===== src/rtl/mac_tx_arbiter_pkg.sv =====
// mac_tx_arbiter_pkg: shared state encoding, EtherType constants and default
// timing constants for the MAC transmit arbiter and its gap timer.
package mac_tx_arbiter_pkg;

    typedef enum logic [1:0] {
        ST_IDLE = 2'd0,
        ST_WAIT = 2'd1,
        ST_XFER = 2'd2,
        ST_GAP  = 2'd3
    } arb_state_t;

    localparam logic [15:0] ARP_ETHERTYPE     = 16'h0806;
    localparam logic [15:0] IP_ETHERTYPE      = 16'h0800;
    localparam int          GAP_CYCLES_DEF    = 48;
    localparam int          GRANT_TIMEOUT_DEF = 255;

    // The gap timer flags done once it has counted down to zero, so a wait of
    // N cycles is loaded as N-1.
    function automatic logic [15:0] timerLoadValue(input int cycles);
        return (cycles > 0) ? 16'(cycles - 1) : 16'd0;
    endfunction

endpackage


===== src/rtl/mac_tx_arbiter_if.sv =====
// mac_tx_arbiter_if: request/grant/payload signals of the ARP and IP sources
// plus the send stream towards the framer. The master modport is the arbiter,
// the slave modport is the environment (sources and framer).
interface mac_tx_arbiter_if;

    logic        i_arp_req;
    logic [15:0] i_arp_len;
    logic        o_arp_grant;
    logic [7:0]  i_arp_data;
    logic        i_arp_last;
    logic        i_arp_valid;

    logic        i_ip_req;
    logic [15:0] i_ip_len;
    logic        o_ip_grant;
    logic [7:0]  i_ip_data;
    logic        i_ip_last;
    logic        i_ip_valid;

    logic [15:0] o_send_type;
    logic [7:0]  o_send_data;
    logic [15:0] o_send_len;
    logic        o_send_last;
    logic        o_send_valid;
    logic        o_busy;
    logic        o_err;

    modport master (
        input  i_arp_req, i_arp_len, i_arp_data, i_arp_last, i_arp_valid,
        input  i_ip_req, i_ip_len, i_ip_data, i_ip_last, i_ip_valid,
        output o_arp_grant, o_ip_grant,
        output o_send_type, o_send_data, o_send_len, o_send_last, o_send_valid,
        output o_busy, o_err
    );

    modport slave (
        output i_arp_req, i_arp_len, i_arp_data, i_arp_last, i_arp_valid,
        output i_ip_req, i_ip_len, i_ip_data, i_ip_last, i_ip_valid,
        input  o_arp_grant, o_ip_grant,
        input  o_send_type, o_send_data, o_send_len, o_send_last, o_send_valid,
        input  o_busy, o_err
    );

endinterface


===== src/rtl/mac_tx_gap_timer.sv =====
// mac_tx_gap_timer: loadable 16-bit down-counter with a done flag. Used both
// for the grant timeout and for the post-frame hold-off.
module mac_tx_gap_timer (
    input  logic        i_clk,
    input  logic        i_rst_n,
    input  logic        load_i,
    input  logic [15:0] value_i,
    output logic        done_o
);

    logic [15:0] count_q;

    // Load takes priority; otherwise count down and stick at zero.
    always_ff @(posedge i_clk or negedge i_rst_n) begin
        if (!i_rst_n) begin
            count_q <= '0;
        end else if (load_i) begin
            count_q <= value_i;
        end else if (count_q != 16'd0) begin
            count_q <= count_q - 16'd1;
        end
    end

    assign done_o = (count_q == 16'd0);

endmodule


===== src/rtl/mac_tx_arbiter.sv =====
// mac_tx_arbiter: grants one of two payload sources (ARP, IP) at a time,
// forwards its bytes to the MAC framer with one cycle of latency, and holds
// off the next grant until the framer has emitted header, CRC and gap.
// Optional build macro MAC_TX_ARB_RR_EN selects round-robin tie breaking;
// without it ARP always wins a tie.
module mac_tx_arbiter
    import mac_tx_arbiter_pkg::*;
#(
    parameter logic [15:0] P_ARP_TYPE      = ARP_ETHERTYPE,
    parameter logic [15:0] P_IP_TYPE       = IP_ETHERTYPE,
    parameter int          P_GAP_CYCLES    = GAP_CYCLES_DEF,
    parameter int          P_GRANT_TIMEOUT = GRANT_TIMEOUT_DEF
) (
    input logic              i_clk,
    input logic              i_rst_n,
    mac_tx_arbiter_if.master bus
);

    localparam logic [15:0] GAP_LOAD     = timerLoadValue(P_GAP_CYCLES);
    localparam logic [15:0] TIMEOUT_LOAD = timerLoadValue(P_GRANT_TIMEOUT);

    arb_state_t  state_q, state_d;
    logic        selIp_q, selIp_d;
    logic [15:0] type_q, type_d;
    logic [15:0] len_q, len_d;
    logic [15:0] byteCnt_q, byteCnt_d;
    logic [7:0]  sendData_q, sendData_d;
    logic        sendLast_q, sendLast_d;
    logic        sendValid_q, sendValid_d;
    logic        err_q, err_d;
    logic        arpGrant_q, arpGrant_d;
    logic        ipGrant_q, ipGrant_d;

    logic        pickIp;
    logic        selValid;
    logic        selLast;
    logic [7:0]  selData;
    logic        timerLoad;
    logic [15:0] timerValue;
    logic        timerDone;

`ifdef MAC_TX_ARB_RR_EN
    logic        lastIp_q, lastIp_d;
`endif

    assign selValid = selIp_q ? bus.i_ip_valid : bus.i_arp_valid;
    assign selLast  = selIp_q ? bus.i_ip_last  : bus.i_arp_last;
    assign selData  = selIp_q ? bus.i_ip_data  : bus.i_arp_data;

    mac_tx_gap_timer u_timer (
        .i_clk   (i_clk),
        .i_rst_n (i_rst_n),
        .load_i  (timerLoad),
        .value_i (timerValue),
        .done_o  (timerDone)
    );

    // Next-state logic: arbitration in IDLE, byte forwarding and protocol
    // checks in WAIT/XFER, and the hold-off countdown in GAP.
    always_comb begin
        state_d     = state_q;
        selIp_d     = selIp_q;
        type_d      = type_q;
        len_d       = len_q;
        byteCnt_d   = byteCnt_q;
        sendData_d  = '0;
        sendLast_d  = 1'b0;
        sendValid_d = 1'b0;
        err_d       = 1'b0;
        arpGrant_d  = 1'b0;
        ipGrant_d   = 1'b0;
        pickIp      = 1'b0;
        timerLoad   = 1'b0;
        timerValue  = '0;
`ifdef MAC_TX_ARB_RR_EN
        lastIp_d    = lastIp_q;
`endif
        case (state_q)
            ST_IDLE: begin
                if (bus.i_arp_req || bus.i_ip_req) begin
`ifdef MAC_TX_ARB_RR_EN
                    pickIp = bus.i_ip_req && (!bus.i_arp_req || !lastIp_q);
`else
                    pickIp = !bus.i_arp_req;
`endif
                    selIp_d   = pickIp;
                    type_d    = pickIp ? P_IP_TYPE : P_ARP_TYPE;
                    len_d     = pickIp ? bus.i_ip_len : bus.i_arp_len;
                    byteCnt_d = '0;
                    timerLoad = 1'b1;
                    if (len_d == 16'd0) begin
                        err_d      = 1'b1;
                        state_d    = ST_GAP;
                        timerValue = GAP_LOAD;
                    end else begin
                        arpGrant_d = !pickIp;
                        ipGrant_d  = pickIp;
                        state_d    = ST_WAIT;
                        timerValue = TIMEOUT_LOAD;
`ifdef MAC_TX_ARB_RR_EN
                        lastIp_d   = pickIp;
`endif
                    end
                end
            end
            ST_WAIT, ST_XFER: begin
                if (selValid) begin
                    sendValid_d = 1'b1;
                    sendData_d  = selData;
                    byteCnt_d   = byteCnt_q + 16'd1;
                    state_d     = ST_XFER;
                    if (selLast) begin
                        sendLast_d = 1'b1;
                        err_d      = (byteCnt_d != len_q);
                        state_d    = ST_GAP;
                        timerLoad  = 1'b1;
                        timerValue = GAP_LOAD;
                    end
                end else if ((state_q == ST_XFER) || timerDone) begin
                    err_d      = 1'b1;
                    state_d    = ST_GAP;
                    timerLoad  = 1'b1;
                    timerValue = GAP_LOAD;
                end
            end
            ST_GAP: begin
                if (timerDone) begin
                    state_d = ST_IDLE;
                end
            end
            default: state_d = ST_IDLE;
        endcase
    end

    // State and registered outputs; reset drops any frame in flight.
    always_ff @(posedge i_clk or negedge i_rst_n) begin
        if (!i_rst_n) begin
            state_q     <= ST_IDLE;
            selIp_q     <= 1'b0;
            type_q      <= '0;
            len_q       <= '0;
            byteCnt_q   <= '0;
            sendData_q  <= '0;
            sendLast_q  <= 1'b0;
            sendValid_q <= 1'b0;
            err_q       <= 1'b0;
            arpGrant_q  <= 1'b0;
            ipGrant_q   <= 1'b0;
        end else begin
            state_q     <= state_d;
            selIp_q     <= selIp_d;
            type_q      <= type_d;
            len_q       <= len_d;
            byteCnt_q   <= byteCnt_d;
            sendData_q  <= sendData_d;
            sendLast_q  <= sendLast_d;
            sendValid_q <= sendValid_d;
            err_q       <= err_d;
            arpGrant_q  <= arpGrant_d;
            ipGrant_q   <= ipGrant_d;
        end
    end

`ifdef MAC_TX_ARB_RR_EN
    // Last-served flag starts on IP so that ARP wins the first tie.
    always_ff @(posedge i_clk or negedge i_rst_n) begin
        if (!i_rst_n) begin
            lastIp_q <= 1'b1;
        end else begin
            lastIp_q <= lastIp_d;
        end
    end
`endif

    assign bus.o_arp_grant  = arpGrant_q;
    assign bus.o_ip_grant   = ipGrant_q;
    assign bus.o_send_data  = sendData_q;
    assign bus.o_send_last  = sendLast_q;
    assign bus.o_send_valid = sendValid_q;
    assign bus.o_err        = err_q;
    assign bus.o_busy       = (state_q != ST_IDLE);
    assign bus.o_send_type  = (state_q != ST_IDLE) ? type_q : 16'd0;
    assign bus.o_send_len   = (state_q != ST_IDLE) ? len_q  : 16'd0;

endmodule


===== src/flat_wrapper.sv =====
// flat-port wrapper written by rule: the top's interface ports become plain ports
module mac_tx_arbiter_flat import mac_tx_arbiter_pkg::*;
#(
    parameter logic [15:0] P_ARP_TYPE      = ARP_ETHERTYPE,
    parameter logic [15:0] P_IP_TYPE       = IP_ETHERTYPE,
    parameter int          P_GAP_CYCLES    = GAP_CYCLES_DEF,
    parameter int          P_GRANT_TIMEOUT = GRANT_TIMEOUT_DEF
)
  (i_clk, i_rst_n, bus_i_arp_req, bus_i_arp_len, bus_i_arp_data, bus_i_arp_last, bus_i_arp_valid, bus_i_ip_req, bus_i_ip_len, bus_i_ip_data, bus_i_ip_last, bus_i_ip_valid, bus_o_arp_grant, bus_o_ip_grant, bus_o_send_type, bus_o_send_data, bus_o_send_len, bus_o_send_last, bus_o_send_valid, bus_o_busy, bus_o_err);
  mac_tx_arbiter_if bus_i ();
  input logic i_clk;
  input logic i_rst_n;
  input wire logic [$bits(bus_i.i_arp_req)-1:0] bus_i_arp_req;
  input wire logic [$bits(bus_i.i_arp_len)-1:0] bus_i_arp_len;
  input wire logic [$bits(bus_i.i_arp_data)-1:0] bus_i_arp_data;
  input wire logic [$bits(bus_i.i_arp_last)-1:0] bus_i_arp_last;
  input wire logic [$bits(bus_i.i_arp_valid)-1:0] bus_i_arp_valid;
  input wire logic [$bits(bus_i.i_ip_req)-1:0] bus_i_ip_req;
  input wire logic [$bits(bus_i.i_ip_len)-1:0] bus_i_ip_len;
  input wire logic [$bits(bus_i.i_ip_data)-1:0] bus_i_ip_data;
  input wire logic [$bits(bus_i.i_ip_last)-1:0] bus_i_ip_last;
  input wire logic [$bits(bus_i.i_ip_valid)-1:0] bus_i_ip_valid;
  output wire logic [$bits(bus_i.o_arp_grant)-1:0] bus_o_arp_grant;
  output wire logic [$bits(bus_i.o_ip_grant)-1:0] bus_o_ip_grant;
  output wire logic [$bits(bus_i.o_send_type)-1:0] bus_o_send_type;
  output wire logic [$bits(bus_i.o_send_data)-1:0] bus_o_send_data;
  output wire logic [$bits(bus_i.o_send_len)-1:0] bus_o_send_len;
  output wire logic [$bits(bus_i.o_send_last)-1:0] bus_o_send_last;
  output wire logic [$bits(bus_i.o_send_valid)-1:0] bus_o_send_valid;
  output wire logic [$bits(bus_i.o_busy)-1:0] bus_o_busy;
  output wire logic [$bits(bus_i.o_err)-1:0] bus_o_err;
  assign bus_i.i_arp_req = bus_i_arp_req;
  assign bus_i.i_arp_len = bus_i_arp_len;
  assign bus_i.i_arp_data = bus_i_arp_data;
  assign bus_i.i_arp_last = bus_i_arp_last;
  assign bus_i.i_arp_valid = bus_i_arp_valid;
  assign bus_i.i_ip_req = bus_i_ip_req;
  assign bus_i.i_ip_len = bus_i_ip_len;
  assign bus_i.i_ip_data = bus_i_ip_data;
  assign bus_i.i_ip_last = bus_i_ip_last;
  assign bus_i.i_ip_valid = bus_i_ip_valid;
  assign bus_o_arp_grant = bus_i.o_arp_grant;
  assign bus_o_ip_grant = bus_i.o_ip_grant;
  assign bus_o_send_type = bus_i.o_send_type;
  assign bus_o_send_data = bus_i.o_send_data;
  assign bus_o_send_len = bus_i.o_send_len;
  assign bus_o_send_last = bus_i.o_send_last;
  assign bus_o_send_valid = bus_i.o_send_valid;
  assign bus_o_busy = bus_i.o_busy;
  assign bus_o_err = bus_i.o_err;
  mac_tx_arbiter #(.P_ARP_TYPE(P_ARP_TYPE), .P_IP_TYPE(P_IP_TYPE), .P_GAP_CYCLES(P_GAP_CYCLES), .P_GRANT_TIMEOUT(P_GRANT_TIMEOUT)) u_core (.i_clk(i_clk), .i_rst_n(i_rst_n), .bus(bus_i));
endmodule

===== config.mk =====
export PLATFORM = ihp-sg13g2
export DESIGN_NAME = mac_tx_arbiter_flat
export DESIGN_NICKNAME = d
export VERILOG_FILES = /design/src/rtl/mac_tx_arbiter_pkg.sv /design/src/rtl/mac_tx_arbiter_if.sv /design/src/rtl/mac_tx_gap_timer.sv /design/src/rtl/mac_tx_arbiter.sv /design/src/flat_wrapper.sv
export SDC_FILE = /design/constraint.sdc
export NUM_CORES = 1
export LEC_CHECK = 0
export ABC_AREA = 0
export CAP_MARGIN = 30
export CORE_MARGIN = 35
export CORE_UTILIZATION = 35
export CTS_CLUSTER_SIZE = 7
export DETAILED_ROUTE_END_ITERATION = 10
export DONT_BUFFER_PORTS = 1
export PLACE_DENSITY_LB_ADDON = 0.05
export RECOVER_POWER = 50
export SLEW_MARGIN = 20
export SYNTH_ARGS = -nofsm -noshare
export SYNTH_HDL_FRONTEND = slang
export SYNTH_SLANG_ARGS = --single-unit
export TNS_END_PERCENT = 1

===== constraint.sdc =====
create_clock -name i_clk -period 1.7 [get_ports i_clk]
set_clock_uncertainty 0.1 [all_clocks]
set_input_delay 0.255 -clock i_clk [delete_from_list [all_inputs] [get_ports i_clk]]
set_output_delay 0.255 -clock i_clk [all_outputs]
set_load 0.005 [all_outputs]

===== ihp-sg13g2_excerpts/config.mk =====
# Excerpt of ihp-sg13g2/config.mk
# The design's config.mk overrides what is set with ?=.
export DONT_USE_CELLS += \
sg13g2_lgcp_1 \
sg13g2_sighold \
sg13g2_slgcp_1 \
sg13g2_dfrbp_2
export IO_PLACER_V ?= Metal2
export IO_PLACER_H ?= Metal3
export CORE_MARGIN ?= 17.5
export PLACE_DENSITY ?= 0.65
export MIN_ROUTING_LAYER    ?= Metal2
export MAX_ROUTING_LAYER    ?= Metal5

===== ihp-sg13g2_excerpts/tech.lef =====
# Excerpt of ihp-sg13g2/lef/sg13g2_tech.lef
LAYER Metal2
  TYPE ROUTING ;
  DIRECTION VERTICAL ;
  PITCH 0.48 ;
  WIDTH 0.20 ;
END Metal2
LAYER Metal3
  TYPE ROUTING ;
  DIRECTION HORIZONTAL ;
  PITCH 0.42 ;
  WIDTH 0.20 ;
END Metal3
LAYER Metal4
  TYPE ROUTING ;
  DIRECTION VERTICAL ;
  PITCH 0.48 ;
  WIDTH 0.20 ;
END Metal4
LAYER Metal5
  TYPE ROUTING ;
  DIRECTION HORIZONTAL ;
  PITCH 0.42 ;
  WIDTH 0.20 ;
END Metal5
# Excerpt of ihp-sg13g2/lef/sg13g2_stdcell.lef
SITE CoreSite
  CLASS CORE ;
  SIZE 0.48 BY 3.78 ;
END CoreSite

===== ihp-sg13g2_excerpts/setRC.tcl =====
# Excerpt of ihp-sg13g2/setRC.tcl
# kohm/um and pF/um, for estimates until the routed wires are extracted.
set_layer_rc -layer Metal2 -resistance 2.53519E-03 -capacitance 1.69121E-04
set_layer_rc -layer Metal3 -resistance 1.54329E-03 -capacitance 1.82832E-04
set_layer_rc -layer Metal4 -resistance 6.31424E-04 -capacitance 1.66454E-04
set_layer_rc -layer Metal5 -resistance 6.84051E-04 -capacitance 8.57431E-05
set_wire_rc -signal -resistance 2.07259E-03 -capacitance 1.73072E-04
set_wire_rc -clock -resistance 2.48603E-03 -capacitance 1.44812E-04

===== ihp-sg13g2_excerpts/cells.lib =====
/* Excerpt of the cell library that the flow read, with its values unchanged. It holds, for a
   selection of cell families, the type with the most total area after synthesis of run 1. Some
   cells of the worst setup path after synthesis of run 1 are included. Some of that path's arcs
   have their delay table, with only the index points near the path's slews and loads. Other cells,
   attributes and tables are omitted. */
/* ihp-sg13g2/lib/sg13g2_stdcell_typ_1p20V_25C.lib */
library (sg13g2_stdcell_typ_1p20V_25C) {
  delay_model : table_lookup;
  capacitive_load_unit (1,pf);
  leakage_power_unit : "1pW";
  time_unit : "1ns";
  voltage_unit : "1V";
  nom_temperature : 25;
  nom_voltage : 1.2;
  operating_conditions (sg13g2_stdcell_typ_1p20V_25C) {
    process : 1;
    temperature : 25;
    voltage : 1.2;
  }
  lu_table_template (TIMING_DELAY_7x7ds1) {
    variable_1 : input_net_transition;
    variable_2 : total_output_net_capacitance;
  }
  cell (sg13g2_a21oi_1) {
    area : 9.072;
    cell_leakage_power : 114.477;
    pin (Y) {
      direction : "output";
      function : "!((A1*A2)+B1)";
      max_capacitance : 0.3;
    }
    pin (A1) {
      direction : "input";
      capacitance : 0.00301392;
    }
    pin (A2) {
      direction : "input";
      capacitance : 0.00304949;
    }
    pin (B1) {
      direction : "input";
      capacitance : 0.00287829;
    }
  }
  cell (sg13g2_a21oi_2) {
    area : 14.5152;
    pin (Y) {
      direction : "output";
      function : "!((A1*A2)+B1)";
      max_capacitance : 0.6;
      timing () {
        related_pin : "A1";
        timing_sense : negative_unate;
        timing_type : combinational;
        cell_fall (TIMING_DELAY_7x7ds1) {
          index_1 ("0.0966, 0.174");
          index_2 ("0.001, 0.0468");
          values ( \
            "0.0637239, 0.17566", \
            "0.0806653, 0.212489" \
          );
        }
      }
    }
    pin (A1) {
      direction : "input";
      capacitance : 0.00581304;
    }
    pin (A2) {
      direction : "input";
      capacitance : 0.00608028;
    }
    pin (B1) {
      direction : "input";
      capacitance : 0.00564011;
    }
  }
  cell (sg13g2_and4_1) {
    area : 14.5152;
    pin (X) {
      direction : "output";
      function : "(A*B*C*D)";
      max_capacitance : 0.3;
      timing () {
        related_pin : "A";
        timing_sense : positive_unate;
        timing_type : combinational;
        cell_fall (TIMING_DELAY_7x7ds1) {
          index_1 ("0.0186, 0.0966");
          index_2 ("0.001, 0.0234");
          values ( \
            "0.0635453, 0.120534", \
            "0.0992837, 0.157571" \
          );
        }
      }
    }
    pin (A) {
      direction : "input";
      capacitance : 0.00236977;
    }
    pin (B) {
      direction : "input";
      capacitance : 0.00249579;
    }
    pin (C) {
      direction : "input";
      capacitance : 0.00249119;
    }
    pin (D) {
      direction : "input";
      capacitance : 0.00249915;
    }
  }
  cell (sg13g2_buf_4) {
    area : 14.5152;
    pin (X) {
      direction : "output";
      function : "A";
      max_capacitance : 1.2;
      timing () {
        related_pin : "A";
        timing_sense : positive_unate;
        timing_type : combinational;
        cell_fall (TIMING_DELAY_7x7ds1) {
          index_1 ("0.0186, 0.0966, 0.174");
          index_2 ("0.001, 0.0936");
          values ( \
            "0.0624446, 0.126646", \
            "0.0998451, 0.165055", \
            "0.124525, 0.191821" \
          );
        }
      }
    }
    pin (A) {
      direction : "input";
      capacitance : 0.00370215;
    }
  }
  cell (sg13g2_dfrbpq_1) {
    area : 48.9888;
    cell_leakage_power : 510.516;
    pin (Q) {
      direction : "output";
      function : "IQ";
      max_capacitance : 0.3;
    }
    pin (CLK) {
      direction : "input";
      capacitance : 0.00276968;
    }
    pin (D) {
      direction : "input";
      capacitance : 0.00141962;
    }
    pin (RESET_B) {
      direction : "input";
      capacitance : 0.00508666;
    }
    ff (IQ,IQN) {
      clear : "RESET_B'";
      clocked_on : "CLK";
      next_state : "D";
    }
  }
  cell (sg13g2_nand4_1) {
    area : 10.8864;
    pin (Y) {
      direction : "output";
      function : "!(A*B*C*D)";
      max_capacitance : 0.3;
      timing () {
        related_pin : "B";
        timing_sense : negative_unate;
        timing_type : combinational;
        cell_fall (TIMING_DELAY_7x7ds1) {
          index_1 ("0.0186, 0.0966");
          index_2 ("0.001, 0.0234, 0.039");
          values ( \
            "0.0712232, 0.249198, 0.371532", \
            "0.0971045, 0.281225, 0.404159" \
          );
        }
      }
    }
    pin (A) {
      direction : "input";
      capacitance : 0.00287103;
    }
    pin (B) {
      direction : "input";
      capacitance : 0.00301034;
    }
    pin (C) {
      direction : "input";
      capacitance : 0.00302907;
    }
    pin (D) {
      direction : "input";
      capacitance : 0.00299934;
    }
  }
  cell (sg13g2_nor2_1) {
    area : 7.2576;
    cell_leakage_power : 82.9235;
    pin (Y) {
      direction : "output";
      function : "!(A+B)";
      max_capacitance : 0.3;
    }
    pin (A) {
      direction : "input";
      capacitance : 0.00304068;
    }
    pin (B) {
      direction : "input";
      capacitance : 0.00291906;
    }
  }
  cell (sg13g2_nor4_2) {
    area : 21.7728;
    pin (Y) {
      direction : "output";
      function : "!(A+B+C+D)";
      max_capacitance : 0.6;
      timing () {
        related_pin : "C";
        timing_sense : negative_unate;
        timing_type : combinational;
        cell_rise (TIMING_DELAY_7x7ds1) {
          index_1 ("0.0186, 0.0966");
          index_2 ("0.001, 0.0468");
          values ( \
            "0.0914896, 0.366506", \
            "0.115165, 0.392629" \
          );
        }
      }
    }
    pin (A) {
      direction : "input";
      capacitance : 0.00575888;
    }
    pin (B) {
      direction : "input";
      capacitance : 0.00571716;
    }
    pin (C) {
      direction : "input";
      capacitance : 0.00567206;
    }
    pin (D) {
      direction : "input";
      capacitance : 0.00553397;
    }
  }
  cell (sg13g2_o21ai_1) {
    area : 9.072;
    cell_leakage_power : 126.64;
    pin (Y) {
      direction : "output";
      function : "!((A1+A2)*B1)";
      max_capacitance : 0.3;
    }
    pin (A1) {
      direction : "input";
      capacitance : 0.00337155;
    }
    pin (A2) {
      direction : "input";
      capacitance : 0.0033406;
    }
    pin (B1) {
      direction : "input";
      capacitance : 0.00320963;
    }
  }
}

# == Yosys cells after proc, flatten, opt, wreduce, memory -nomap -nowiden ==
# Index checks and enable logic that the tools add are counted.
# word_totals
ff_bits,80
n_memories,0
in_bits,56
ram_bits,0
wordCells,83
romBits,0
out_inout_bits,46
latch_bits,0
# op_classes
shift,0
eq_ne,8
n_div,0
reduce_logical,14
n_lt_le_gt_ge,0
muxes,47
addsub,2
multipliers,0
n_bitwise,0
# op_table
op,count
$mux 16,9
$pmux 16 s2,2
$logic_not 16->1,2
$mux 8,4
$mux 1,21
$add 16x1->16 const B,1
$ne 16x16->1,1
$reduce_bool 16->1,1
$sub 16x1->16 const B,1
$mux 6,2
$mux 2,5
$ne 2x1->1 const B,3
$pmux 2 s3,1
$reduce_and 3->1,2
$reduce_bool 2->1,3
$eq 2x2->1 const B,2
$pmux 1 s2,2
$mux 3,1
$ne 3x1->1 const B,1
$eq 2x1->1 const B,1
$logic_not 2->1,1
$logic_or 1x1->1,2
$reduce_and 2->1,1
$reduce_or 2->1,1
$logic_not 1->1,1

# == Depth between registers and ports, before layout ==
# Gate-level depths: netlist of run 1.
# logic_depth
depth_word,6
mapped_depth,9

# == Modules after synthesis ==
# From an unflattened synthesis of run 1, not the netlist that was laid out.
# hier_totals
hier_cells,493
hier_area_um2,7282.6
# by_module_without_submodules
mod,instances,area_per_inst_um2,cells_per_inst
mac_tx_arbiter,1,5644.2,386
mac_tx_gap_timer,1,1638.4,107

# == Least setup slack after synthesis of run 1 ==
# No wires, ideal clock.
# synth_path
path_kind,register to register
from,register u_core.byteCnt_q[0]
to,"register u_core.err_q, in the netlist u_core.bus.o_err"
required_ns,1.475
path_buffers,2
path_stages_with_launch,9
t_arrival_ns,1.168
path_slack_ns,0.306
synth_period_minus_slack_ns,1.394
cell_sequence,dfrbpq_1 > buf_16 > nand4_1 > buf_4 > nor4_2 > nand4_1 > and4_1 > nor4_2 > a21oi_2
# synth_via
elab_chain_cells,5
# synth_rtl
element,line,source
start: declaration,mac_tx_arbiter.sv:26,"logic [15:0] byteCnt_q, byteCnt_d;"
start signal: assignment,mac_tx_arbiter.sv:154,byteCnt_q <= byteCnt_d;
$add 16x1->16,mac_tx_arbiter.sv:110,byteCnt_d = byteCnt_q + 16'd1;
$ne 16x16->1,mac_tx_arbiter.sv:114,err_d = (byteCnt_d != len_q);
$mux 1,mac_tx_arbiter.sv:112,if (selLast) begin
$mux 1,mac_tx_arbiter.sv:107,if (selValid) begin
$pmux 1 s2,mac_tx_arbiter.sv:78,case (state_q)
via u_core.err_d,mac_tx_arbiter.sv:30,"logic err_q, err_d;"
end signal: assignment,mac_tx_arbiter.sv:158,err_q <= err_d;
end: declaration,mac_tx_arbiter.sv:30,
# The timed path passes the listed nets, and every way through them passes these cells.
# A chain may end at the register's enable or synchronous reset.

# == Worst setup path in the final report of run 1 ==
# layout_path
from,register u_core.state_q[0]
to,output bus_o_send_len[12]
# layout_via
elab_chain_cells,2
# layout_rtl
element,line,source
start: declaration,mac_tx_arbiter.sv:22,"arb_state_t state_q, state_d;"
start signal: assignment,mac_tx_arbiter.sv:150,state_q <= state_d;
$reduce_bool 2->1,mac_tx_arbiter.sv:183,assign bus.o_send_len = (state_q != ST_IDLE) ? len_q : 16'd0;
$mux 16,mac_tx_arbiter.sv:183,
end: declaration,flat_wrapper.sv:27,output wire logic [$bits(bus_i.o_send_len)-1:0] bus_o_send_len;
# No other way between the ends.

# == The excerpt's cells in the synthesized netlist of run 1 ==
# synth_cells_by_type
cell_type,count,area_um2
dfrbpq_1,66,3233.3
a21oi_1,48,435.5
nor2_1,52,377.4
o21ai_1,32,290.3
nand4_1,11,119.8
nor4_2,5,108.9
buf_4,6,87.1
and4_1,4,58.1
a21oi_2,2,29.0
types not in the excerpt (29),254,2617.8
total,480,7357.1

# == Slew, load and delay along the worst setup path after synthesis of run 1 ==
# No wires, ideal clock.
# synth_launch
path_kind,register to register
launch_clk_at_ns,0.0000
# synth_arcs
cell_type,pins,edges,input_slew_ns,load_pF,cell_delay_ns
dfrbpq_1,CLK->Q,rise->rise,0.0000,0.0173,0.1948
buf_16,A->X,rise->rise,0.0798,0.0301,0.0914
nand4_1,B->Y,rise->fall,0.0243,0.0036,0.0934
buf_4,A->X,fall->fall,0.0798,0.0291,0.1115
nor4_2,A->Y,fall->rise,0.0386,0.0204,0.2340
nand4_1,C->Y,rise->fall,0.2320,0.0024,0.1449
and4_1,A->X,fall->fall,0.0843,0.0056,0.1057
nor4_2,C->Y,fall->rise,0.0325,0.0058,0.1243
a21oi_2,A1->Y,rise->fall,0.1125,0.0014,0.0683
# synth_capture
t_arrival_ns,1.1683
required_ns,1.4746
path_slack_ns,0.3063

==> results of run 1 <==
critical path, cell delays in order (launching register included):
cell and delay [ns]:
dfrbpq_1 0.22, nor2_1 0.10, buf_1 0.18, buf_2 0.18, buf_2 0.15, nor2_1 0.08
synth_stat cells, drive strengths merged (7+ instances only):
cell type  number
nor4           12
nand3          10
nor2           53
xor2           10
mux2            9
nor3           15
or4             7
or3             7
o21ai          32
dfrbpq         66
a22oi           9
xnor2           8
and2           23
buf            50
nand2b         14
a21o            8
a21oi          50
nand2          31
nor2b          22
inv            17
nand4          11
worst max path at each step:
| stage | end | slack (ns) | start |
|---|---|---|---|
| after floorplan | u_core.bus.o_err | 0.31 | u_core.byteCnt_q[0] |
| after global placement | u_core.bus.o_err | 0.22 | u_core.byteCnt_q[2] |
| after detailed placement | u_core.bus.o_err | 0.17 | u_core.byteCnt_q[4] |
| after CTS | bus_o_send_len[12] | 0.0005 | u_core.state_q[0] |
| after global routing | bus_o_send_len[12] | 0.04 | u_core.state_q[0] |
| final | bus_o_send_len[12] | 0.15 | u_core.state_q[0] |
final cells by class:
| class | instances | share of cell area [%] |
|---|---|---|
| Multi-Input combinational cell | 346 | 42.2 |
| Sequential cell | 66 | 39.6 |
| Clock buffer | 17 | 9.17 |
| Timing Repair Buffer | 45 | 5.80 |
| Inverter | 17 | 1.16 |
| Tie cell | 13 | 1.16 |
| Clock inverter | 14 | 0.933 |
stage by stage:
stage	power, mW	cells	utilization (%)	setup slack [ns]
floorplan	3.56	492	-	0.306
global placement	3.71	474	35.3	0.217
detailed placement	3.72	474	35.3	0.167
CTS	5.80	518	40.4	0.000486
global route	6.03	518	40.4	0.0374
finish	5.73	518	40.4	0.146
registers in the layout, summed over array words and instances (netlist names):
signal and cells:
u_core.byteCnt_q 16, u_core.len_q 16, u_core.u_timer.count_q 16, u_core.bus.o_send_data 8, u_core.state_q 2, u_core.type_q 2
u_core.bus.o_arp_grant 1, u_core.bus.o_err 1, u_core.bus.o_ip_grant 1, u_core.bus.o_send_last 1, u_core.bus.o_send_valid 1, u_core.selIp_q 1
report_power, final:
group          internal, mW  total (mW)  switching (mW)
clock                  1.43        2.02           0.589
combinational         0.435       0.956           0.520
sequential             2.55        2.76           0.209
total                  4.41        5.73            1.32
logic make-up (layout without fill, tap and decap cells):
group | Yosys count | in the layout | share of synthesized area (%)
multiplexers | 9 | 9 | 2.22
AND/OR/NAND/NOR | 218 | 218 | 27.7
other | 1 | 13 | 0.0986
flip-flops | 66 | 66 | 43.9
AO/OA/AOI/OAI | 101 | 101 | 13.4
XOR/XNOR | 18 | 18 | 3.55
buffers and inverters | 67 | 93 | 9.10
per-layer routing:
layer | wire (um) | vias up
Metal4 | 104 | 0
Metal2 | 7950 | 1546
Metal3 | 9680 | 27
Metal1 | - | 1729
Metal5 | 0 | -
what timing repair did:
action / 4_1_cts / 5_1_grt
hold buffers: 13 / 0
setup endpoints to repair: 0 / 8
endpoints found under the hold margin: 12 / 0
resized for setup: 0 / 2
==> run_results.csv, run 1 <==
group,metric,value,unit
sta,fmax,643,MHz
route,route.detailed.drc,0,
global_routing,grt-ovfl-total,0,
setup_path,r2r_end,"u_core.bus.o_err",
place,dp_hpwl,14100,um
synthesis,syn-mean-instance-area,15.3,um2
floorplanning,dieArea,46200,um2
synthesis,syn_inst,480,
global_routing,track_usage,5.24,%
route,vias,3302,
global_routing,metal4_usage,0,%
global_routing,grt_max_degree,63,
sta,tightest_slew,0.298,ns
setup_path,worstPathMaxFanout,8,
route,drt_iter0_drc,85,
clock_tree,path_clk_slew,0.03,ns
power_and_ir_drop,p_leak,796,nW
cells_and_area,layout_commonest_cell,"dfrbpq_1",
outcome,violations,"hold timing, fanout limit",
floorplanning,chipHeight,215,um
floorplanning,core-area,20200,um2
clock_tree,clock_sinks,66,
cells_and_area,multi_input_area,3450,um2
clock_tree,insertion_delay,0.29,ns
setup_path,r2r-start,"u_core.byteCnt_q[4]",
cells_and_area,seq_area,3230,um2
sta,period_share,91.4,%
clock_tree,cts_max_level,4,
global_routing,grt_pass1_wl,26300,um
cells_and_area,nets,562,
global_routing,first_global_vias,3599,
route,antenna_left,0,
synthesis,yosys_warnings,1,
synthesis,synth_area_leaders,"dfrbpq_1 (44%), a21oi_1 (5.9%), nor2_1 (5.1%)",
synthesis,synth_area,7360,um2
setup_path,start_kind,"flop",
clock_tree,clockBufferDepth,2,
clock_tree,cts_setup_buffers,0,
cells_and_area,area_growth,11.0,%
setup_path,end_kind,"output port",
synthesis,ys_seq_area_share,43.9,%
floorplanning,start_util,36.4,%
power_and_ir_drop,ir_drop,0.00936,V
setup_path,regToRegSetupSlack,0.17,ns
sta,fanout_violations,1,
global_routing,metal2_usage,10.6,%
cells_and_area,final_cell_area,8170,um2
flow_run,drv_cap,0,
power_and_ir_drop,power_density,702,nW/um2
route,viasPerCell,6.37,
route,drt_wl_total,17700,um
floorplanning,taps,0,
synthesis,ys_ff_latch,66,
synthesis,synth_ff_type,"dfrbpq_1",
clock_tree,cts_root_buf,"buf_8",
global_routing,top_usage_layer,"Metal2",
route,post_drt_wl_per_cell,34.2,um
clock_tree,cts_tree,"built",
floorplanning,die_x,215,um
synthesis,synth_cell_type_count,38,
global_routing,use_metal3,10.3,%
sta,hold_viol_final,18,
global_routing,antenna_found_initial,0,
setup_path,worstSetupPathType,"reg2out",
cells_and_area,fillers,1268,
place,post_dp_cell_area,7130,um2
synthesis,synth_top_area_share,43.9,%
place,gp_congestion,0.596,
sta,fin_tns_setup,0,ns
floorplanning,num_io_pins,102,
cells_and_area,drive_gt1_share,6.56,%
setup_path,reg2reg_depth,8,
sta,whs,-0.0245,ns
sta,slew_viol_final,0,
sta,rsz0062_at_grt,"false",
outcome,status,"complete, but fails checks",
setup_path,critPathRequiredTime,1.34,ns
cells_and_area,layout.cells.most_common_list,"dfrbpq_1 (66), nor2_1 (52), a21oi_1 (48), o21ai_1 (32), nand2_1 (31)",
clock_tree,cts_made_buffers,17,
sta,period_minus_slack,1.55,ns
place,io_buffer_count,0,
sta,setup_viol,0,
floorplanning,rows,37,
worst_hold_path,hp-class,"in2async",
setup_path,critPathArrivalTime,1.20,ns
sta,slew_headroom,88.1,%
cells_and_area,n_antenna_cell,0,
route,drt-pass1-iter-count,4,
synthesis,synth_area_leader_cell,"dfrbpq_1",
No activity file was read; power rests on OpenSTA's default activity.
==> run 2, diff against run 1 <==
--- a/config.mk
+++ b/config.mk
@@ -12,6 +12,7 @@
 export CTS_CLUSTER_SIZE = 7
 export DETAILED_ROUTE_END_ITERATION = 10
 export DONT_BUFFER_PORTS = 1
+export GPL_TIMING_DRIVEN = 0
 export PLACE_DENSITY_LB_ADDON = 0.05
 export RECOVER_POWER = 50
 export SLEW_MARGIN = 20
==> run 2 against run 1 <==
Net effect:
- final cell count rose by 8.9%
- the run still ends with hold timing, fanout limit unresolved
- critical endpoint is now u_core.bus.o_err
- total power up 4.1%
- highest routed layer unchanged
- final area rose by 6.9%
- worst setup slack lost 0.051 ns
- critical path depth increased by 5
- first-iteration DRC count grew 100%
==> run_results.csv, run 2 (same netlist as run 1, synthesis figures left out) <==
group,metric,value,unit
global_routing,grt_max_degree,67,
floorplanning,rows,37,
route,viasPerCell,6.28,
floorplanning,taps,0,
floorplanning,start_util,36.4,%
cells_and_area,layout_commonest_cell,"dfrbpq_1",
route,drt_wl_total,19500,um
route,post_drt_wl_per_cell,34.5,um
global_routing,antenna_found_initial,0,
place,gp_congestion,0.596,
clock_tree,cts_made_buffers,17,
clock_tree,cts_root_buf,"buf_8",
worst_hold_path,hp-class,"in2async",
cells_and_area,layout.cells.most_common_list,"dfrbpq_1 (65), nor2_1 (51), a21oi_1 (48), buf_1 (47), o21ai_1 (32)",
outcome,status,"complete, but fails checks",
sta,fin_tns_setup,0,ns
route,vias,3541,
clock_tree,cts_max_level,4,
global_routing,track_usage,5.58,%
global_routing,grt-ovfl-total,0,
place,io_buffer_count,0,
clock_tree,clockBufferDepth,2,
sta,tightest_slew,0.313,ns
setup_path,worstPathMaxFanout,8,
setup_path,end_kind,"flop",
sta,whs,-0.0232,ns
floorplanning,die_x,215,um
power_and_ir_drop,power_density,684,nW/um2
power_and_ir_drop,ir_drop,0.0137,V
floorplanning,chipHeight,215,um
floorplanning,num_io_pins,102,
setup_path,critPathArrivalTime,1.67,ns
sta,slew_headroom,87.5,%
power_and_ir_drop,p_leak,771,nW
sta,setup_viol,0,
setup_path,worstSetupPathType,"reg2reg",
sta,rsz0062_at_grt,"false",
sta,period_share,94.4,%
setup_path,r2r-start,"u_core.byteCnt_q[0]",
sta,setup_slack,0.0950,ns
cells_and_area,seq_area,3240,um2
clock_tree,clock_sinks,66,
cells_and_area,final_core_util,43.2,%
clock_tree,cts_tree,"built",
global_routing,first_global_vias,3536,
cells_and_area,nets,608,
sta,fanout_violations,1,
cells_and_area,multi_input_area,3470,um2
cells_and_area,n_antenna_cell,0,
sta,slew_viol_final,0,
route,antenna_left,0,
cells_and_area,drive_gt1_share,12.1,%
clock_tree,insertion_delay,0.30,ns
sta,period_minus_slack,1.61,ns
cells_and_area,fillers,1249,
floorplanning,core-area,20200,um2
setup_path,start_kind,"flop",
place,dp_hpwl,15300,um
place,pre_cts_ws,-0.145,ns
clock_tree,path_clk_slew,0.03,ns
floorplanning,dieArea,46200,um2
sta,fmax,623,MHz
global_routing,grt_pass1_wl,27700,um
flow_run,drv_cap,0,
setup_path,critPathRequiredTime,1.77,ns
cells_and_area,top_regs,"u_core.byteCnt_q: 16 flops, u_core.len_q: 16 flops, u_core.u_timer.count_q: 16 flops",
outcome,violations,"hold timing, fanout limit",
cells_and_area,area_growth,18.6,%
route,drt_iter0_drc,173,
route,drt-pass1-iter-count,4,
sta,hold_viol_final,10,
route,route.detailed.drc,0,
setup_path,crit_start,"u_core.byteCnt_q[0]",
-- run 2: cell types whose count changed in the layout (fill, tap and decap cells not counted), sizes merged --
cell | previous run | this run
buf | 49 | 97
dlygate4sd3 | 13 | 11
-- run 2: stage by stage --
stage	cell area (um2)	hold WS [ns]	power, mW	cells
2_1_floorplan	7440	0.177	3.56	492
4_1_cts	8610	0.000771	6.00	556
3_5_place_dp	7600	0.195	3.90	513
5_1_grt	8730	0.0150	6.25	564
3_3_place_gp	7440	0.194	3.85	492
6_report	8730	-0.0232	5.97	564
-- run 2: layer usage --
metal   GRT usage (%)  routed length (um)  up-vias
Metal4              0                 154        0
Metal1              -                   -     1825
Metal3           10.2                9940       45
Metal5              0                   0        -
Metal2           12.3                9360     1671
-- run 2: cell type report --
cell class / instances / area share (%)
Multi-Input combinational cell: 346 / 39.7
Sequential cell: 66 / 37.1
Clock buffer: 17 / 8.58
Buffer: 50 / 6.61
Timing Repair Buffer: 41 / 4.95
Inverter: 17 / 1.10
Tie cell: 13 / 1.08
Clock inverter: 14 / 0.873
-- run 2: power by group --
group	internal [mW]	switching, mW
Clock	1.43	0.607
Combinational	0.580	0.622
Sequential	2.55	0.180
Total	4.56	1.41
-- run 2: worst max-delay path: stages (launching register included) --
cell and delay (ns):
dfrbpq_1 0.21, buf_16 0.09, buf_4 0.10, nand4_1 0.09, buf_4 0.12, nor4_2 0.14, buf_2 0.14, nand4_1 0.11
and4_1 0.11, nor4_2 0.17, a21oi_2 0.09
-- run 2: path summary, 6_finish.rpt --
check,depth (start not counted),endpoint,slack (ns)
worst max-delay path,10,u_core.bus.o_err,0.09
worst min-delay path,0,u_core.len_q[5],-0.02
worst max register to register,10,u_core.bus.o_err,0.09
worst min register to register,2,u_core.u_timer.count_q[15],0.20
max in group asynchronous,1,u_core.len_q[11],1.04
min in group i_clk,2,u_core.bus.o_send_last,0.01
-- run 2: what timing repair did --
item / CTS / global route
pin swaps: 4 / 11
gates cloned: 0 / 0
hold buffers: 9 / 2
setup endpoints to repair: 30 / 42
endpoints found under the hold margin: 9 / 4
setup buffers: 3 / 6
gates resized for setup: 6 / 13
==> run 3, diff against run 2 <==
--- a/config.mk
+++ b/config.mk
@@ -18,5 +18,6 @@
 export SLEW_MARGIN = 20
 export SYNTH_ARGS = -nofsm -noshare
 export SYNTH_HDL_FRONTEND = slang
+export SYNTH_HIERARCHICAL = 1
 export SYNTH_SLANG_ARGS = --single-unit
 export TNS_END_PERCENT = 1
==> run 3 against run 2 <==
Net effect:
- the flow finishes with violations (hold timing, fanout limit, setup timing)
- sequential cell count unchanged
- first-iteration DRC count up 46%
- worst hold slack about the same
- utilization up 3.1 points
- synthesized area down 1.0%
- sequential power down 7%
- clock-buffer cell count unchanged
- non-clock buffer count up 30
- clock power about the same
- combinational power down 34%
- critical path type unchanged
- largest cell class unchanged
- largest power group unchanged
- highest routed layer unchanged
==> run_results.csv, run 3 <==
group,metric,value,unit
floorplanning,taps,0,
clock_tree,cts_max_level,4,
route,viasPerCell,6.26,
clock_tree,cts_tree,"built",
global_routing,grt-ovfl-total,0,
synthesis,synth_area,7280,um2
cells_and_area,area_growth,28.1,%
global_routing,grt_max_degree,67,
route,drt-pass1-iter-count,4,
synthesis,synth_area_leaders,"dfrbpq_1 (44%), o21ai_1 (6.5%), a21oi_1 (5.1%)",
worst_hold_path,hp-class,"in2async",
setup_path,worstPathMaxFanout,7,
sta,slew_headroom,82.0,%
setup_path,regToRegSetupSlack,-0.02,ns
global_routing,antenna_found_initial,0,
sta,slew_viol_final,0,
setup_path,path_cells,"nor4_2 > buf_2 > nand3_1 > nor2_2 > nand3b_1 > a21oi_2 > nor2_2 > nand2_2 > buf_8 > buf_16 > buf_16 > buf_1 > a21o_1 > a21oi_1",
synthesis,ys_top_cells_by_count,"dfrbpq_1 (66), o21ai_1 (52), nand2_1 (49)",
setup_path,worstSetupPathType,"reg2reg",
power_and_ir_drop,p_leak,728,nW
synthesis,synth_top_area_share,44.4,%
clock_tree,clock_sinks,66,
floorplanning,chipHeight,214,um
setup_path,r2r-start,"u_core/u_timer/count_q[2]",
sta,period_share,101,%
setup_path,critPathArrivalTime,1.80,ns
sta,tightest_slew,0.452,ns
place,dp_hpwl,14900,um
power_and_ir_drop,ir_drop,0.00948,V
clock_tree,path_clk_slew,0.03,ns
global_routing,first_global_vias,4011,
floorplanning,die_x,214,um
floorplanning,dieArea,45900,um2
cells_and_area,nets,672,
setup_path,reg2reg_depth,14,
cells_and_area,drive_gt1_share,11.0,%
setup_path,start_kind,"flop",
place,io_buffer_count,0,
place,gp_congestion,0.565,
synthesis,synth_ff_type,"dfrbpq_1",
sta,rsz0062_at_grt,"true",
cells_and_area,layout_commonest_cell,"buf_1",
route,route.detailed.drc,0,
cells_and_area,top_regs,"u_core/byteCnt_q: 16 flops, u_core/len_q: 16 flops, u_core/u_timer/count_q: 16 flops",
power_and_ir_drop,total_power,5.38,mW
power_and_ir_drop,power_density,577,nW/um2
sta,fmax,580,MHz
clock_tree,cts_root_buf,"buf_8",
synthesis,synth_area_leader_cell,"dfrbpq_1",
flow_run,drv_cap,0,
route,post_drt_wl_per_cell,31.7,um
cells_and_area,n_antenna_cell,0,
clock_tree,cts_made_buffers,17,
synthesis,ys_ff_latch,66,
sta,setup_slack,-0.0232,ns
setup_path,end_kind,"flop",
floorplanning,core-area,20100,um2
route,antenna_left,0,
route,drt_iter0_drc,253,
setup_path,slowest_delay,0.19,ns
sta,fanout_violations,1,
cells_and_area,fillers,1228,
synthesis,yosysMostFrequentCell,"dfrbpq_1",
sta,whs,-0.0232,ns
synthesis,syn_inst,493,
synthesis,yosys_warnings,5,
cells_and_area,final_core_util,46.3,%
clock_tree,insertion_delay,0.30,ns
synthesis,syn-mean-instance-area,14.8,um2
setup_path,r2r_end,"u_core/u_timer/count_q[5]",
setup_path,critical-path-slowest-cell,"dfrbpq_2",
floorplanning,rows,37,
sta,period_minus_slack,1.72,ns
synthesis,ys_seq_area_share,44.4,%
synthesis,synth_cell_type_count,35,
setup_path,crit_buf_inv,5,
floorplanning,num_io_pins,102,
route,vias,3934,
place,pre_cts_ws,-0.564,ns
global_routing,grt_pass1_wl,29900,um
outcome,violations,"hold timing, fanout limit, setup timing",
cells_and_area,layout.cells.most_common_list,"buf_1 (86), dfrbpq_1 (62), o21ai_1 (52), nand2_1 (46), a21oi_1 (38)",
route,drt_wl_total,19900,um
sta,setup_viol,6,
outcome,status,"complete, but fails checks",
setup_path,critPathRequiredTime,1.78,ns
sta,hold_viol_final,64,
clock_tree,clockBufferDepth,2,
floorplanning,start_util,36.2,%
setup_path,path_delay_family,"simple AND/OR/NAND/NOR gates",
global_routing,track_usage,5.82,%
setup_path,cp.depth,14,
run 3: timing repair:
action	CTS	global route
endpoints found under the setup margin	33	16
setup buffers	45	14
hold buffers	12	0
pin swaps	13	18
resized for setup	33	19
cloned	0	0
endpoints found under the hold margin	11	0
run 3: cell families (layout without fill, tap and decap cells):
logic type / Yosys count / after routing / share of synthesized area (%)
compound gates: 119 / 119 / 16.0
xor+xnor: 17 / 17 / 3.39
buf+inv: 56 / 171 / 5.98
flops: 66 / 66 / 44.4
mux: 4 / 4 / 0.997
other cells: 1 / 21 / 0.0997
simple gates: 230 / 230 / 29.1
run 3: layer usage:
layer	part of all wire, %	routed length [um]	GRT usage [%]
Metal5	0	0	0
Metal4	2.4	479	0.0761
Metal3	42	8440	8.95
Metal2	55	11000	14.9
run 3: worst max path at each step:
stage | from | endpoint | slack (ns)
floorplan | u_core/u_timer/count_q[3] | u_core/u_timer/count_q[13] | -0.01
CTS | u_core/u_timer/count_q[3] | u_core/u_timer/count_q[11] | -0.02
finish | u_core/u_timer/count_q[2] | u_core/u_timer/count_q[5] | -0.02
global route | u_core/u_timer/count_q[2] | u_core/u_timer/count_q[0] | -0.14
global placement | u_core/u_timer/count_q[2] | u_core/u_timer/count_q[11] | -0.43
detailed placement | u_core/u_timer/count_q[2] | u_core/u_timer/count_q[10] | -0.56
run 3: final cells by class:
cell class	count	area [um2]	area share (%)
clock inverter	14	76.2	0.817
clock buffer	17	749	8.03
buffer	36	381	4.08
inverter	19	116	1.24
sequential	66	3240	34.7
multi-input combinational	370	3720	39.9
tie	21	152	1.63
timing repair buffer	85	893	9.57
run 3: through the flow:
stage	setup TNS, ns	hold WS [ns]	area, um2	cells
global placement	-6.12	0.175	7470	513
CTS	-0.0413	0.00183	9160	623
floorplan	-0.0356	0.161	7470	513
detailed placement	-7.85	0.178	7650	537
global route	-1.63	-0.0150	9330	628
finish	-0.0627	-0.0232	9330	628
run 3: power breakdown:
part	internal (mW)	total, mW	switching [mW]
Sequential	2.40	2.55	0.145
Clock	1.43	2.04	0.607
Combinational	0.420	0.793	0.373
Total	4.25	5.38	1.12
